--- src/rtl/swarm_pkg.sv ---
// ---------------------------------------------------------------------------
// swarm_pkg: shared state encoding and geometry helpers for alien_swarm.
// Rev 1.0
// ---------------------------------------------------------------------------
`default_nettype none
package swarm_pkg;

  localparam int IDX_W = 7;

  typedef enum logic [1:0] {
    ST_RIGHT   = 2'd0,
    ST_LEFT    = 2'd1,
    ST_CLEARED = 2'd2,
    ST_LANDED  = 2'd3
  } swarm_state_e;

  // Shift amount for a power-of-two cell pitch.
  function automatic int log2_pow2(input int value);
    int n;
    n = 0;
    for (int i = 0; i < 31; i++) begin
      if ((1 << i) == value) n = i;
    end
    return n;
  endfunction

endpackage
`default_nettype wire

--- src/rtl/swarm_extent.sv ---
// ---------------------------------------------------------------------------
// swarm_extent: leftmost/rightmost live column and lowest live row of the grid.
// Rev 1.0
// ---------------------------------------------------------------------------
`default_nettype none
module swarm_extent #(
  parameter int ROWS = 4,
  parameter int COLS = 9
) (
  input  logic [ROWS*COLS-1:0] alive_i,
  output logic [3:0]           col_min_o,
  output logic [3:0]           col_max_o,
  output logic [2:0]           row_max_o,
  output logic                 any_o
);

  logic [COLS-1:0] col_any;
  logic [ROWS-1:0] row_any;

  always_comb begin
    col_any   = '0;
    row_any   = '0;
    col_min_o = '0;
    col_max_o = '0;
    row_max_o = '0;
    for (int r = 0; r < ROWS; r++) begin
      for (int c = 0; c < COLS; c++) begin
        if (alive_i[r*COLS+c]) begin
          col_any[c] = 1'b1;
          row_any[r] = 1'b1;
        end
      end
    end
    // Descending scan leaves the lowest set column; ascending leaves the highest.
    for (int c = COLS - 1; c >= 0; c--) begin
      if (col_any[c]) col_min_o = 4'(c);
    end
    for (int c = 0; c < COLS; c++) begin
      if (col_any[c]) col_max_o = 4'(c);
    end
    for (int r = 0; r < ROWS; r++) begin
      if (row_any[r]) row_max_o = 3'(r);
    end
    any_o = |col_any;
  end

endmodule
`default_nettype wire

--- src/rtl/alien_swarm.sv ---
// ---------------------------------------------------------------------------
// alien_swarm: zig-zag alien formation controller with registered laser hits.
// Optional SWARM_SPEEDUP_EN: move rate rises as the number of live aliens falls.
// Rev 1.0
// ---------------------------------------------------------------------------
`default_nettype none
module alien_swarm
  import swarm_pkg::*;
#(
  parameter int ROWS    = 4,
  parameter int COLS    = 9,
  parameter int PITCH_X = 32,
  parameter int PITCH_Y = 32,
  parameter int ALIEN_W = 24,
  parameter int ALIEN_H = 16,
  parameter int X_MIN   = 16,
  parameter int X_MAX   = 623,
  parameter int Y_LIMIT = 420,
  parameter int STEP_X  = 8,
  parameter int STEP_Y  = 16,
  parameter int START_X = 16,
  parameter int START_Y = 40
) (
  input  logic                 clk,
  input  logic                 reset,
  input  logic                 tick,
  input  logic                 laserActive,
  input  logic [9:0]           xLaser,
  input  logic [9:0]           yLaser,
  output logic [9:0]           xAlien,
  output logic [9:0]           yAlien,
  output logic [ROWS*COLS-1:0] alive,
  output logic                 killingAlien,
  output logic [IDX_W-1:0]     killIndex,
  output logic                 cleared,
  output logic                 landed
);

  localparam int NA = ROWS * COLS;
  localparam int LX = log2_pow2(PITCH_X);
  localparam int LY = log2_pow2(PITCH_Y);

  swarm_state_e     state_q, state_d;
  logic [9:0]       x_q, x_d, y_q, y_d;
  logic [NA-1:0]    alive_q, alive_d;
  logic             kill_q;
  logic [IDX_W-1:0] kidx_q, kidx_d;

  logic [3:0] col_min, col_max;
  logic [2:0] row_max;
  logic       any_alive;

  swarm_extent #(.ROWS(ROWS), .COLS(COLS)) u_extent (
    .alive_i   (alive_q),
    .col_min_o (col_min),
    .col_max_o (col_max),
    .row_max_o (row_max),
    .any_o     (any_alive)
  );

  logic [10:0] left_edge, right_edge, y_step, bottom_step;
  assign left_edge   = {1'b0, x_q} + (11'(col_min) << LX);
  assign right_edge  = {1'b0, x_q} + (11'(col_max) << LX) + 11'(ALIEN_W - 1);
  assign y_step      = {1'b0, y_q} + 11'(STEP_Y);
  assign bottom_step = y_step + (11'(row_max) << LY) + 11'(ALIEN_H - 1);

  // Laser position relative to the formation origin; bit 10 is the sign.
  logic [10:0]      rel_x, rel_y, cell_c, cell_r;
  logic [IDX_W-1:0] hit_idx;
  logic [NA-1:0]    hit_sel;
  logic             hit;
  assign rel_x   = {1'b0, xLaser} - {1'b0, x_q};
  assign rel_y   = {1'b0, yLaser} - {1'b0, y_q};
  assign cell_c  = rel_x >> LX;
  assign cell_r  = rel_y >> LY;
  assign hit_idx = IDX_W'(cell_r * 11'(COLS) + cell_c);
  assign hit_sel = NA'(1) << hit_idx;
  assign hit = laserActive && !rel_x[10] && !rel_y[10]
            && (cell_c < 11'(COLS)) && (cell_r < 11'(ROWS))
            && ((rel_x & 11'(PITCH_X - 1)) < 11'(ALIEN_W))
            && ((rel_y & 11'(PITCH_Y - 1)) < 11'(ALIEN_H))
            && (|(alive_q & hit_sel)) && (state_q != ST_CLEARED);

  logic move;
`ifdef SWARM_SPEEDUP_EN
  logic [5:0] cnt_q, cnt_d, pace;
  logic [7:0] pop;
  always_comb begin
    pop = '0;
    for (int i = 0; i < NA; i++) pop = pop + 8'(alive_q[i]);
  end
  assign pace = 6'(pop >> 2);
  assign move = tick && (cnt_q >= pace);
  always_comb begin
    cnt_d = cnt_q;
    if (move)      cnt_d = '0;
    else if (tick) cnt_d = cnt_q + 6'd1;
  end
  always_ff @(posedge clk or negedge reset) begin
    if (!reset) cnt_q <= '0;
    else        cnt_q <= cnt_d;
  end
`else
  assign move = tick;
`endif

  always_comb begin
    state_d = state_q;
    x_d     = x_q;
    y_d     = y_q;
    alive_d = alive_q;
    kidx_d  = kidx_q;
    if (hit) begin
      alive_d = alive_q & ~hit_sel;
      kidx_d  = hit_idx;
    end
    case (state_q)
      ST_RIGHT, ST_LEFT: begin
        if (!any_alive) begin
          state_d = ST_CLEARED;
        end else if (move) begin
          if (state_q == ST_RIGHT) begin
            if (right_edge + 11'(STEP_X) > 11'(X_MAX)) begin
              y_d     = y_step[9:0];
              state_d = (bottom_step > 11'(Y_LIMIT)) ? ST_LANDED : ST_LEFT;
            end else begin
              x_d = x_q + 10'(STEP_X);
            end
          end else begin
            if (left_edge < 11'(X_MIN + STEP_X)) begin
              y_d     = y_step[9:0];
              state_d = (bottom_step > 11'(Y_LIMIT)) ? ST_LANDED : ST_RIGHT;
            end else begin
              x_d = x_q - 10'(STEP_X);
            end
          end
        end
      end
      default: ;
    endcase
  end

  always_ff @(posedge clk or negedge reset) begin
    if (!reset) begin
      state_q <= ST_RIGHT;
      x_q     <= 10'(START_X);
      y_q     <= 10'(START_Y);
      alive_q <= '1;
      kill_q  <= 1'b0;
      kidx_q  <= '0;
    end else begin
      state_q <= state_d;
      x_q     <= x_d;
      y_q     <= y_d;
      alive_q <= alive_d;
      kill_q  <= hit;
      kidx_q  <= kidx_d;
    end
  end

  assign xAlien       = x_q;
  assign yAlien       = y_q;
  assign alive        = alive_q;
  assign killingAlien = kill_q;
  assign killIndex    = kidx_q;
  assign cleared      = (state_q == ST_CLEARED);
  assign landed       = (state_q == ST_LANDED);

endmodule
`default_nettype wire

--- config.mk ---
export PLATFORM = ihp-sg13g2
export DESIGN_NAME = alien_swarm
export DESIGN_NICKNAME = d
export VERILOG_FILES = /design/src/rtl/swarm_pkg.sv /design/src/rtl/swarm_extent.sv /design/src/rtl/alien_swarm.sv
export SDC_FILE = /design/constraint.sdc
export NUM_CORES = 1
export LEC_CHECK = 0
export BUFFER_PORTS_ARGS = -buffer_cell sg13g2_buf_2
export CELL_PAD_IN_SITES_DETAIL_PLACEMENT = 1
export CELL_PAD_IN_SITES_GLOBAL_PLACEMENT = 1
export CORE_ASPECT_RATIO = 0.5
export CORE_MARGIN = 17
export CORE_UTILIZATION = 40
export DETAILED_ROUTE_END_ITERATION = 10
export GPL_TIMING_DRIVEN = 1
export PLACE_DENSITY_LB_ADDON = 0.1
export SETUP_SLACK_MARGIN = 0.05
export SLEW_MARGIN = 10
export SYNTH_ARGS = -nofsm -noshare
export SYNTH_HDL_FRONTEND = slang
export SYNTH_SLANG_ARGS = --single-unit
export TNS_END_PERCENT = 100
--- constraint.sdc ---
create_clock -name clk -period 2.5 [get_ports clk]
set_input_delay 0.25 -clock clk [delete_from_list [all_inputs] [get_ports clk]]
set_output_delay 0.25 -clock clk [all_outputs]
set_load 0.005 [all_outputs]
; After elaboration in Yosys (flattened, before gate mapping)
; Index checks and enable logic that the tools add are counted.
[op_classes]
addsub = 12
n_mul = 1
div = 0
n_lt_le_gt_ge = 7
eq_ne = 10
n_shift = 1
n_mux = 96
bitwise = 3
n_reduce_logical = 18
[ops]
columns = cell, count
row1 = AND 36 bit, 2
row2 = 2-to-1 mux 1 bit, 65
row3 = 2-to-1 mux 10 bit, 6
row4 = 2-to-1 mux 4 bit, 10
row5 = NOT 36 bit, 1
row6 = OR reduction 36 bit, 1
row7 = left shift 1 x 7 -> 36 bit (first input constant), 1
row8 = adder 10 x 9 -> 11 bit, 2
row9 = adder 11 x 4 -> 11 bit (second input constant), 2
row10 = 2-to-1 mux 2 bit, 11
row11 = subtractor 10 x 10 -> 11 bit, 2
row12 = 2-to-1 mux 3 bit, 4
row13 = adder 10 x 5 -> 11 bit (second input constant), 1
row14 = adder 11 x 5 -> 11 bit (second input constant), 1
row15 = adder 11 x 8 -> 11 bit, 1
row16 = greater-than comparator 11 x 10 -> 1 bit (second input constant), 1
row17 = greater-than comparator 11 x 9 -> 1 bit (second input constant), 1
row18 = less-than comparator 11 x 5 -> 1 bit (second input constant), 1
row19 = adder 10 x 4 -> 10 bit (second input constant), 1
row20 = less-than comparator 5 bit (second input constant), 2
row21 = AND reduction 5 bit, 2
row22 = subtractor 10 x 4 -> 10 bit (second input constant), 1
row23 = OR reduction 9 bit, 1
row24 = logical AND 1 bit, 8
row25 = 15 further kinds, 20
[word_totals]
regBits = 66
latchBits = 0
ram_bits = 0
romBits = 0
inputBits = 24
elab_cells = 154
mem_count = 0

; Depth between registers and ports, before layout
; Gate-level depths: netlist (run 1).
[depth]
word_depth = 20
ltp_mapped = 20
mapped_depth_nobuf = 13

; By module
; Synthesis (run 1) repeated with hierarchy kept, for this count alone.
[hier_totals]
hier_cells = 706
hier_area_um2 = 9435.8
[by_module_without_submodules]
columns = module, instances, cells_each, area_per_inst_um2
row1 = alien_swarm, 1, 652, 8837.1
row2 = swarm_extent, 1, 54, 598.8

; Worst setup path before layout (run 1)
; No wires, ideal clock.
[synth_path]
path_type = register to register
start = register x_q[3] (netlist: xAlien[3])
end = register kidx_q[3] (netlist: killIndex[3])
arrival_ns = 2.485
t_required_ns = 2.376
slack_ns = -0.108
path_stages_with_launch = 19
path_cell_list = dfrbpq_1 buf_16 nor2b_2 a221oi_1 buf_2 a21o_1 buf_1 a221oi_1 nor4_2 nor3_1 a221oi_1 xnor2_1 nor4_1 a221oi_1 o21ai_1 buf_2 o21ai_1 buf_4 mux2_1
[synth_between]
elab_chain_cells = 10
elab_cells_between_ends = 16
classes_between = add/sub (2) / order compare (2) / shift (1) / bitwise (1) / reduce/logical (10)
[synth_rtl]
columns = item, line_no
row1 = "start, declared", alien_swarm.sv:44  ; logic [9:0] x_q, x_d, y_q, y_d;
row2 = "start signal, assigned", alien_swarm.sv:146  ; x_q <= 10'(START_X);
row3 = subtractor 10 x 10 -> 11 bit (*), alien_swarm.sv:72  ; assign rel_x = {1'b0, xLaser} - {1'b0, x_q};
row4 = branches (longest 9 deep; another with adder 7 x 6 -> 7 bit), -
row5 = "end signal, assigned", alien_swarm.sv:157  ; kidx_q <= kidx_d;
row6 = "end, declared", alien_swarm.sv:47  ; logic [IDX_W-1:0] kidx_q, kidx_d;
; Every way passes the cells marked *.
; A chain may end at the register's enable or synchronous reset.

; Worst setup path in the final report (run 1)
[layout_path]
start = register x_q[3] (netlist: xAlien[3])
end = register alive_q[30] (netlist: alive[30])
[layout_between]
elab_chain_cells = 10
elab_cells_between_ends = 18
classes_between = add/sub (2) / order compare (2) / shift (1) / bitwise (3) / reduce/logical (10)
[layout_rtl]
columns = item, line_no
row1 = subtractor 10 x 10 -> 11 bit (*), alien_swarm.sv:72
row2 = branches (longest 9 deep; another with adder 7 x 6 -> 7 bit), -
row3 = "end signal, assigned", alien_swarm.sv:155  ; alive_q <= alive_d;
row4 = "end, declared", alien_swarm.sv:45  ; logic [NA-1:0] alive_q, alive_d;
; Marked as above.

==> results of run 1 <==
[per-stage QoR]
step	worst slack [ns]	total power [µW]	std cells	util, %
3_3_place_gp	-0.390	1810	999	50.8
5_1_grt	-0.489	3440	1081	57.4
6_report	-0.380	3320	1081	57.4
3_5_place_dp	-0.410	1830	999	50.8
4_1_cts	-0.178	3290	1061	56.2
2_1_floorplan	-0.0414	1550	738	-
[power by group through the flow]
stage	clock (µW)	sequential (µW)	combinational (µW)
2_1_floorplan	0	1200	349
3_3_place_gp	0	1200	608
3_5_place_dp	0	1200	628
4_1_cts	1410	1190	684
5_1_grt	1460	1190	786
6_report	1410	1190	726
[Yosys cell counts (2+ instances only)]
library cell	count	share of area [%]
a21o_1	25	3.3
a21oi_1	42	4.0
a21oi_2	3	0.45
a221oi_1	23	3.5
a22oi_1	16	1.8
and2_1	20	1.9
and3_1	12	1.6
and4_1	6	0.91
buf_1	40	3.0
buf_2	12	1.1
buf_4	2	0.30
dfrbpq_1	59	30
inv_1	60	3.4
mux2_1	21	4.0
mux4_1	2	0.79
nand2_1	54	4.1
nand2b_1	30	2.8
nand3_1	39	3.7
nand3b_1	4	0.53
nand4_1	25	2.8
nor2_1	43	3.2
nor2b_1	13	1.2
nor2b_2	2	0.26
nor3_1	21	2.0
nor4_1	18	2.0
o21ai_1	66	6.2
or2_1	10	0.94
or3_1	5	0.66
or4_1	4	0.60
xnor2_1	42	6.3
xor2_1	9	1.4
[layer usage]
layer | routed length (µm) | global-route usage [%]
Metal2 | 16200 | 28.3
Metal3 | 14400 | 18.2
Metal4 | 1040 | 0.0632
Metal5 | 5 | 0
[final cells by class]
class | count | share of cell area, %
clock buffers | 27 | 6.18
clock inverters | 5 | 0.205
inverters | 60 | 2.46
multi-input cells | 556 | 45.7
flip-flops and latches | 59 | 21.8
tie cells | 7 | 0.382
repair buffers | 367 | 23.2
[placed cells by master, fill, tap and decap left out, types with 9 or more instances in the layout]
cell type / instances
buf_1: 241
buf_2: 120
o21ai_1: 66
inv_1: 65
dfrbpq_1: 53
nand2_1: 48
xnor2_1: 42
nand3_1: 39
nor2_1: 36
a21oi_1: 35
nand2b_1: 29
nand4_1: 25
a221oi_1: 23
a21o_1: 22
mux2_1: 19
and2_1: 18
nor3_1: 18
a22oi_1: 16
buf_16: 16
nor2b_1: 12
nor4_1: 12
and3_1: 11
buf_8: 11
or2_1: 10
a21oi_2: 10
xor2_1: 9
[registers in the layout (all words and copies together), names as in the netlist]
name,flops
killingAlien,1
killIndex,7
xAlien,7
state_q,2
yAlien,6
alive,36
[timing repair]
| item | in CTS | in global routing |
|---|---|---|
| pin swaps | 37 | 36 |
| gates resized for setup | 33 | 29 |
| setup buffers | 31 | 22 |
| setup endpoints to repair | 47 | 55 |
[cells by family (layout without fill, tap and decap cells)]
group	Yosys count	in the layout	share of synthesized area [%]
multiplexers	23	23	4.76
XOR/XNOR	51	51	7.70
buffers and inverters	116	459	8.57
flip-flops	59	59	30.1
other	2	7	0.151
AND/OR/NAND/NOR	307	307	29.5
AO/OA/AOI/OAI	175	175	19.2
[how the worst max path moves through the flow]
stage | startpoint | endpoint | slack, ns | depth (start not counted)
finish | xAlien[3]$_DFFE_PN0P_ | alive[30]$_DFFE_PN1P_ | -0.38 | 19
global placement | yLaser[4] | killIndex[0]$_DFFE_PN0P_ | -0.39 | 17
floorplan | xAlien[3]$_DFFE_PN0P_ | killIndex[3]$_DFFE_PN0P_ | -0.04 | 15
detailed placement | yLaser[4] | alive[5]$_DFFE_PN1P_ | -0.41 | 20
CTS | yAlien[4]$_DFFE_PN0P_ | alive[30]$_DFFE_PN1P_ | -0.18 | 18
global route | xAlien[3]$_DFFE_PN0P_ | alive[30]$_DFFE_PN1P_ | -0.49 | 19
==> out/summary.txt, run 1 <==
outcome: finished, violations left
failing checks: max-fanout violations, negative setup slack
RSZ-0062 raised after global routing: yes
vias in the first global route: 6850
routed vias: 6632
# rows: 28
global-route wire length before repair: 47.2 mm
worst setup slack after layout: -0.380 ns
Worst R2R Path Depth: 19
IO Count: 90
fin crit share: 115%
Final min period: 2.88 ns
Synth Instances: 733
Initial Utilization: 41.5%
crit path DAT: 3.03 ns
setup violators final: 44
Design Area, Final: 0.0133 mm²
drt total wl: 31.6 mm
fmax: 347 MHz
FF-to-FF setup slack: -0.38 ns
GPL Wtd Cong: 0.529
height of the die: 144 µm
LEAKAGE: 0.581 µW
post-synth cell types: 36
Slew HR: 85.5%
Crit Path Category: reg2reg
FF+latch count, synth: 59
DP HPWL: 24.3 mm
clk sinks: 59
sequential share of power: 35.8%
Max Cap Viol: 0
max-fanout violation count: 1
CTS Buffer Depth: 2
routed length per placed instance: 29.2 µm
Worst-Skew Late Latency: 0.30 ns
Taps Inserted: 0
CP max stage cell: xor2_1
Psw: 798 µW
Comb pwr share: 21.8%
worst min path class: in2async
nets: 1092
DR vias/cell: 6.14
Pint: 2530 µW
GR Util All Layers: 11.3%
commonest register cell after synthesis: dfrbpq_1
number of port buffers: 76
fill count: 1718
Setup crit start kind: register
cell chain of the critical path: nor2b_2 -> a221oi_1 -> buf_2 -> xnor2_1 -> nand4_1 -> a21o_1 -> a21oi_2 -> buf_2 -> buf_1 -> nor3_2 -> nor4_2 -> buf_2 -> xor2_1 -> nand3_1 -> a21oi_2 -> buf_1 -> o21ai_1 -> buf_8 -> o21ai_1
crit-path max FO: 8
buffers and inverters on the worst path: 6
# H-tree levels: 4
Slew Limit Fails: 0
final setup TNS: -12.29 ns
register area share after synthesis: 30.1%
Chip Width: 253 µm
pin count of the biggest net entering global routing: 17
Max rail drop VDD: 0.00695 V
Clock Skew: 0.0124 ns
Final ANT Viol Nets: 0
PwrDens: 250 mW/mm²
Critical R2R Capture: alive[30]$_DFFE_PN1P_
slew at the pin closest to its max-slew limit: 0.363 ns
CTS tree: built
Avg Inst Size Synth: 13.1 µm²
cts hold-fix bufs: 0
Clk pwr share: 42.3%
Area growth, synth to finish: 38.3%
worst hold slack: 0.216 ns
DRT iter0 DRCs: 344
Critical Path RT: 2.65 ns
First-pass DRT Iterations: 5
full die area: 0.0364 mm²
CTS clk-pin slew, worst paths: 0.03 ns
core area: 0.0232 mm²
residual DRC count: 0
Worst R2R Start: xAlien[3]$_DFFE_PN0P_
TritonCTS Buffers: 17
CP top delay family: compound AO/OA/AOI/OAI gates
Root Driver: buf_8
Diodes inserted: 0
CP max stage delay: 0.20 ns
area of the multi-input gates: 0.00608 mm²
Ys Warns: 1
Net Sw Frac: 24.0%
proportion of layout cells with a drive suffix above 1: 18.9%
Hold Vio Cnt, Final: 0
FF+latch area: 0.00290 mm²
Post-Place Cell Area: 0.0118 mm²
post-synthesis cell area: 0.00961 mm²
initial antenna violation count: 0
most frequent CP cell: buf_2
CP endpoint kind: register
total gr overflow: 0
(Power assumes the default switching activity.)
==> run 2, diff against run 1 <==
CORE_MARGIN = 25   (was 17)
CORE_UTILIZATION = 41   (was 40)
==> run 2 against run 1 <==
  * The run still ends with max-fanout violations, negative setup slack unresolved
  * Via count is 3.6% lower
  * Sequential share of layout area grew 0.23 points
  * Clock power hardly changed
  * Final cell count is 0.37% lower
  * Count of clock-buffer cells in the layout unchanged
  * Fmax rose by 6.6%
  * First-iteration DRC count increased by 35%
  * Register-to-register slack improved by 0.18 ns
  * Critical path depth shrank 1
  * Routed wire length shrank 2.5%
  * Final area down 1.2%
  * Non-clock buffer count decreased by 4
  * Largest cell class unchanged
  * Highest routed layer unchanged
==> out/summary.txt, run 2 (same netlist as run 1, synthesis figures left out) <==
slew at the pin closest to its max-slew limit: 0.404 ns (+0.0412 ns)
FF+latch area: 0.00290 mm² (-0.13%)
Crit Path Category: reg2reg
First-pass DRT Iterations: 4 (-1)
# H-tree levels: 4 (unchanged)
cts hold-fix bufs: 0 (unchanged)
commonest non-fill, non-tap cell in the layout: buf_1
gr busiest metal: Metal2
LEAKAGE: 0.568 µW (-2.3%)
Chip Width: 267 µm (+5.3%)
fin crit share: 108% (-7.2 points)
Metal2 usage: 24.3% (-4.0 points)
initial antenna violation count: 0 (unchanged)
outcome: finished, violations left
setup violators final: 43 (-2.3%)
max FFs per register: 36 (unchanged)
pin count of the biggest net entering global routing: 17 (unchanged)
FF-to-FF setup slack: -0.20 ns (+0.18 ns)
GPL Wtd Cong: 0.540 (+2.1%)
IO Count: 90 (unchanged)
drt total wl: 30.8 mm (-2.5%)
crit-path max FO: 8 (unchanged)
Final min period: 2.70 ns (-0.179 ns)
Worst-Skew Late Latency: 0.30 ns (about the same)
area of the multi-input gates: 0.00602 mm² (-1.0%)
height of the die: 158 µm (+10%)
proportion of layout cells with a drive suffix above 1: 17.0% (-1.9 points)
Worst R2R Path Depth: 18 (-1)
Slew Limit Fails: 0 (unchanged)
Setup crit start kind: register
total gr overflow: 0 (unchanged)
Max Cap Viol: 0 (unchanged)
CTS Buffer Depth: 2 (unchanged)
nets: 1088 (-0.37%)
GR Util Metal4: 0.0956% (+0.032 points)
Initial Utilization: 42.0% (+0.55 points)
worst setup slack after layout: -0.201 ns (+0.179 ns)
Taps Inserted: 0 (unchanged)
CTS tree: built
routed vias: 6394 (-3.6%)
number of port buffers: 76 (unchanged)
RSZ-0062 raised after global routing: yes
# rows: 28 (unchanged)
Pwr Total: 3290 µW (-1.1%)
full die area: 0.0422 mm² (+16%)
Metal3 Usage GRT: 14.9% (-3.2 points)
crit path DAT: 2.87 ns (-0.16 ns)
DP HPWL: 25.2 mm (+3.5%)
PwrDens: 250 mW/mm² (about the same)
fill count: 1702 (-0.93%)
Diodes inserted: 0 (unchanged)
vias in the first global route: 6551 (-4.4%)
failing checks: max-fanout violations, negative setup slack
worst hold slack: 0.216 ns (+0.000440 ns)
CTS clk-pin slew, worst paths: 0.03 ns (about the same)
residual DRC count: 0 (unchanged)
Slew HR: 83.9% (-1.6 points)
max-fanout violation count: 1 (unchanged)
worst min path class: in2async
global-route wire length before repair: 46.5 mm (-1.5%)
Critical Path RT: 2.67 ns (+0.02 ns)
DR vias/cell: 5.94 (-3.2%)
routed length per placed instance: 28.6 µm (-2.1%)
fmax: 370 MHz (+6.6%)
Hold Vio Cnt, Final: 0 (unchanged)
Max rail drop VDD: 0.0111 V (+60%)
Area growth, synth to finish: 36.7%
GR Util All Layers: 9.52% (-1.8 points)
CP endpoint kind: register
DRT iter0 DRCs: 463 (+35%)
Root Driver: buf_8
Clock Skew: 0.0183 ns (+0.00586 ns)
Final ANT Viol Nets: 0 (unchanged)
core area: 0.0229 mm² (-1.3%)
TritonCTS Buffers: 17 (unchanged)
most frequent cells in the layout: 241 x buf_1, 119 x buf_2, 66 x o21ai_1
clk sinks: 59 (unchanged)
run 2: metal layers:
layer,up-vias,routed length (µm)
Metal5,-,40
Metal4,3,917
Metal3,132,13600
Metal2,2957,16300
Metal1,3302,-
run 2: path summary, 6_finish.rpt:
path | to | from
setup / recovery | alive[16]$_DFFE_PN1P_ | yAlien[5]$_DFFE_PN1P_
hold / removal | alive[23]$_DFFE_PN1P_ | reset
setup reg to reg | alive[16]$_DFFE_PN1P_ | yAlien[5]$_DFFE_PN1P_
hold reg to reg | killIndex[6]$_DFFE_PN0P_ | killIndex[6]$_DFFE_PN0P_
max in group asynchronous | xAlien[8]$_DFFE_PN0P_ | reset
min in group clk | yAlien[4]$_DFFE_PN0P_ | tick
run 2: stage by stage:
stage / util (%) / cell area (µm²) / TNS [ns] / setup WS [ns] / std cells
CTS: 56.8 / 13000 / -4.09 / -0.136 / 1065
floorplan: - / 9660 / -0.246 / -0.0414 / 738
global route: 57.5 / 13100 / -12.07 / -0.324 / 1077
finish: 57.5 / 13100 / -5.79 / -0.201 / 1077
detailed placement: 52.1 / 11900 / -12.36 / -0.339 / 1014
global placement: 52.1 / 11900 / -7.89 / -0.219 / 1014
run 2: power by group:
| group | internal [µW] | switching (µW) |
|---|---|---|
| logic | 315 | 378 |
| clock network | 1010 | 395 |
| registers | 1190 | 0 |
| total | 2510 | 773 |
run 2: layout make-up:
cell class	count	share of cell area (%)
timing repair buffer	363	22.8
tie	7	0.387
inverter	60	2.49
multi-input combinational	556	45.8
clock inverter	5	0.207
clock buffer	27	6.26
sequential	59	22.1
run 2: repair_timing:
item	4_1_cts	5_1_grt
setup buffers	19	12
endpoints found under the hold margin	0	0
resized for setup	18	14
endpoints found under the setup margin	52	56
pin swaps	29	22
run 2: critical path, cell delays in order (launching register included):
cell	delay [ns]
dfrbpq_2	0.20
or2_1	0.15
and4_1	0.11
buf_2	0.10
o21ai_1	0.16
nand4_1	0.16
a21o_1	0.15
a21oi_2	0.14
buf_1	0.13
nor3_2	0.04
nor4_2	0.13
buf_2	0.12
xnor2_1	0.19
mux4_1	0.24
a21oi_2	0.11
buf_2	0.12
o21ai_1	0.11
buf_8	0.12
o21ai_1	0.09
==> run 3, diff against run 2 <==
CTS_BUF_LIST = sg13g2_buf_2 sg13g2_buf_4 sg13g2_buf_8   (was unset)
==> run 3 against run 2 <==
  * The flow still finishes with violations (max-fanout violations, negative setup slack)
  * Critical endpoint unchanged
  * Routed wire length up 1.0%
  * Register-to-register slack about the same
  * Total power down 15%
  * Clock power down 36%
==> out/summary.txt, run 3 (same netlist as run 1, synthesis figures left out) <==
setup violators final: 44 (+2.3%)
routed vias: 6491 (+1.5%)
Crit Path Category: reg2reg
LEAKAGE: 0.568 µW (about the same)
residual DRC count: 0 (unchanged)
worst setup slack after layout: -0.210 ns (-0.00920 ns)
FF+latch area: 0.00290 mm² (+0.19%)
CTS Buffer Depth: 2 (unchanged)
CTS clk-pin slew, worst paths: 0.03 ns (about the same)
# rows: 28 (unchanged)
Clock Skew: 0.00778 ns (-0.0105 ns)
Clk pwr share: 32.2% (-11 points)
GPL Wtd Cong: 0.540 (unchanged)
Setup crit start kind: register
CP endpoint kind: register
most frequent cells in the layout: 238 x buf_1, 126 x buf_2, 66 x o21ai_1
Diodes inserted: 0 (unchanged)
failing checks: max-fanout violations, negative setup slack
Levels on crit path: 18 (unchanged)
commonest non-fill, non-tap cell in the layout: buf_1
CP max stage cell: dfrbpq_2
proportion of layout cells with a drive suffix above 1: 18.3% (+1.3 points)
core area: 0.0229 mm² (unchanged)
Pint: 2090 µW (-17%)
CP top delay family: compound AO/OA/AOI/OAI gates
Design Area, Final: 0.0130 mm² (-1.4%)
Chip Width: 267 µm (unchanged)
Critical R2R Capture: alive[16]$_DFFE_PN1P_
total gr overflow: 0 (unchanged)
RSZ-0062 raised after global routing: yes
Hold Vio Cnt, Final: 0 (unchanged)
Max Cap Viol: 0 (unchanged)
slew at the pin closest to its max-slew limit: 0.392 ns (-0.0117 ns)
buffers and inverters on the worst path: 5 (unchanged)
initial antenna violation count: 0 (unchanged)
First-pass DRT Iterations: 5 (+1)
drt total wl: 31.2 mm (+1.0%)
Final min period: 2.71 ns (+0.00920 ns)
height of the die: 158 µm (unchanged)
fin util: 56.7% (-0.80 points)
Psw: 705 µW (-8.7%)
Post-Place Cell Area: 0.0119 mm² (unchanged)
PwrDens: 216 mW/mm² (-14%)
Inst Count DP: 1014 (unchanged)
worst hold slack: 0.278 ns (+0.0622 ns)
number of port buffers: 76 (unchanged)
vias in the first global route: 6548 (-0.046%)
Slew HR: 84.4% (+0.46 points)
CP max stage delay: 0.21 ns (-0.03 ns)
crit path DAT: 2.80 ns (-0.07 ns)
fmax: 369 MHz (-0.34%)
area of the multi-input gates: 0.00602 mm² (about the same)
pin count of the biggest net entering global routing: 17 (unchanged)
global-route wire length before repair: 46.3 mm (-0.35%)
max-fanout violation count: 1 (unchanged)
Taps Inserted: 0 (unchanged)
Finished Layout Cells: 1087 (+0.93%)
most frequent CP cell: o21ai_1
TritonCTS Buffers: 17 (unchanged)
Worst Setup EP: alive[16]$_DFFE_PN1P_
fin crit share: 108% (+0.37 points)
DRT iter0 DRCs: 415 (-10%)
final setup TNS: -6.59 ns (-0.802 ns)
Worst-Skew Late Latency: 0.23 ns (-0.07 ns)
FF-to-FF setup slack: -0.21 ns (about the same)
nets: 1098 (+0.92%)
cell chain of the critical path: or2_1 -> and4_1 -> buf_2 -> o21ai_1 -> nand4_1 -> a21o_1 -> a21oi_2 -> xnor2_1 -> xnor2_1 -> buf_8 -> buf_1 -> and3_1 -> nand3_1 -> o21ai_1 -> buf_2 -> o21ai_1 -> buf_8 -> o21ai_1
DP HPWL: 25.2 mm (unchanged)
GR Util All Layers: 9.45% (-0.062 points)
CP startpoint: yAlien[5]$_DFFE_PN1P_
worst min path class: in2async
routed length per placed instance: 28.7 µm (about the same)
Final ANT Viol Nets: 0 (unchanged)
full die area: 0.0422 mm² (unchanged)
sequential share of power: 42.6% (+6.3 points)
Max rail drop VDD: 0.00920 V (-17%)
Net Sw Frac: 25.2% (+1.7 points)
max FFs per register: 36 (unchanged)
crit-path max FO: 8 (unchanged)
outcome: finished, violations left
Comb pwr share: 25.3% (+4.2 points)
Area growth, synth to finish: 34.8%
Critical Path RT: 2.59 ns (-0.08 ns)
cts hold-fix bufs: 0 (unchanged)
CTS tree: built
DR vias/cell: 5.97 (+0.58%)
Root Driver: buf_8
Worst R2R Path Depth: 18 (unchanged)
clk sinks: 59 (unchanged)
Slew Limit Fails: 0 (unchanged)
# H-tree levels: 4 (unchanged)
IO Count: 90 (unchanged)
fill count: 1741 (+2.3%)
Initial Utilization: 42.0% (unchanged)
Worst R2R Start: yAlien[5]$_DFFE_PN1P_
==> run 3: changes by cell type in the layout (fill, tap and decap cells not counted), sizes merged <==
cell	previous run	this run
buf	390	400
==> run 3: what timing repair did <==
action	CTS	global route
setup endpoints to repair	48	54
gates cloned	0	0
pin swaps	35	32
gates resized for setup	21	24
setup buffers	18	32
==> run 3: power groups by stage <==
stage | Combinational [µW] | Clock, µW | Sequential, µW
final | 707 | 900 | 1190
after global routing | 770 | 956 | 1190
after CTS | 678 | 902 | 1190
after detailed placement | 645 | 0 | 1200
after global placement | 618 | 0 | 1200
after floorplan | 349 | 0 | 1200
==> run 3: per-layer routing <==
layer / part of all wire (%) / GRT usage (%) / up-vias / routed length (µm)
Metal4: 2.1 / 0.0106 / 6 / 648
Metal3: 44 / 14.8 / 130 / 13600
Metal1: - / - / 3318 / -
Metal2: 54 / 24.1 / 3037 / 16900
Metal5: 0.22 / 0.0402 / - / 70
==> run 3: worst min path at each step <==
stage	to	depth (start not counted)	slack, ns
4_1_cts	alive[7]$_DFFE_PN1P_	1	0.28
3_5_place_dp	killIndex[6]$_DFFE_PN0P_	1	0.27
5_1_grt	alive[7]$_DFFE_PN1P_	1	0.26
2_1_floorplan	killIndex[6]$_DFFE_PN0P_	1	0.26
3_3_place_gp	killIndex[6]$_DFFE_PN0P_	1	0.27
6_report	alive[7]$_DFFE_PN1P_	1	0.28
==> run 3: worst reg2reg max path, delay by kind of cell, from the launching register on <==
kind	cells	stage delay [ns]
xor+xnor	2	0.38
buf+inv	5	0.56
compound gates	6	0.76
flops	1	0.21
simple gates	5	0.67
==> run 3: cell type report <==
| cell class | instances | share of cell area [%] |
|---|---|---|
| tie | 7 | 0.392 |
| clock inverter | 5 | 0.210 |
| timing repair buffer | 373 | 24.2 |
| inverter | 60 | 2.52 |
| clock buffer | 27 | 3.79 |
| sequential | 59 | 22.4 |
| multi-input combinational | 556 | 46.5 |
==> run 3: metrics by stage <==
| step | worst slack, ns | power [µW] |
|---|---|---|
| 4_1_cts | -0.139 | 2770 |
| 5_1_grt | -0.405 | 2920 |
| 6_report | -0.210 | 2800 |
| 2_1_floorplan | -0.0414 | 1550 |
| 3_3_place_gp | -0.219 | 1820 |
| 3_5_place_dp | -0.339 | 1850 |
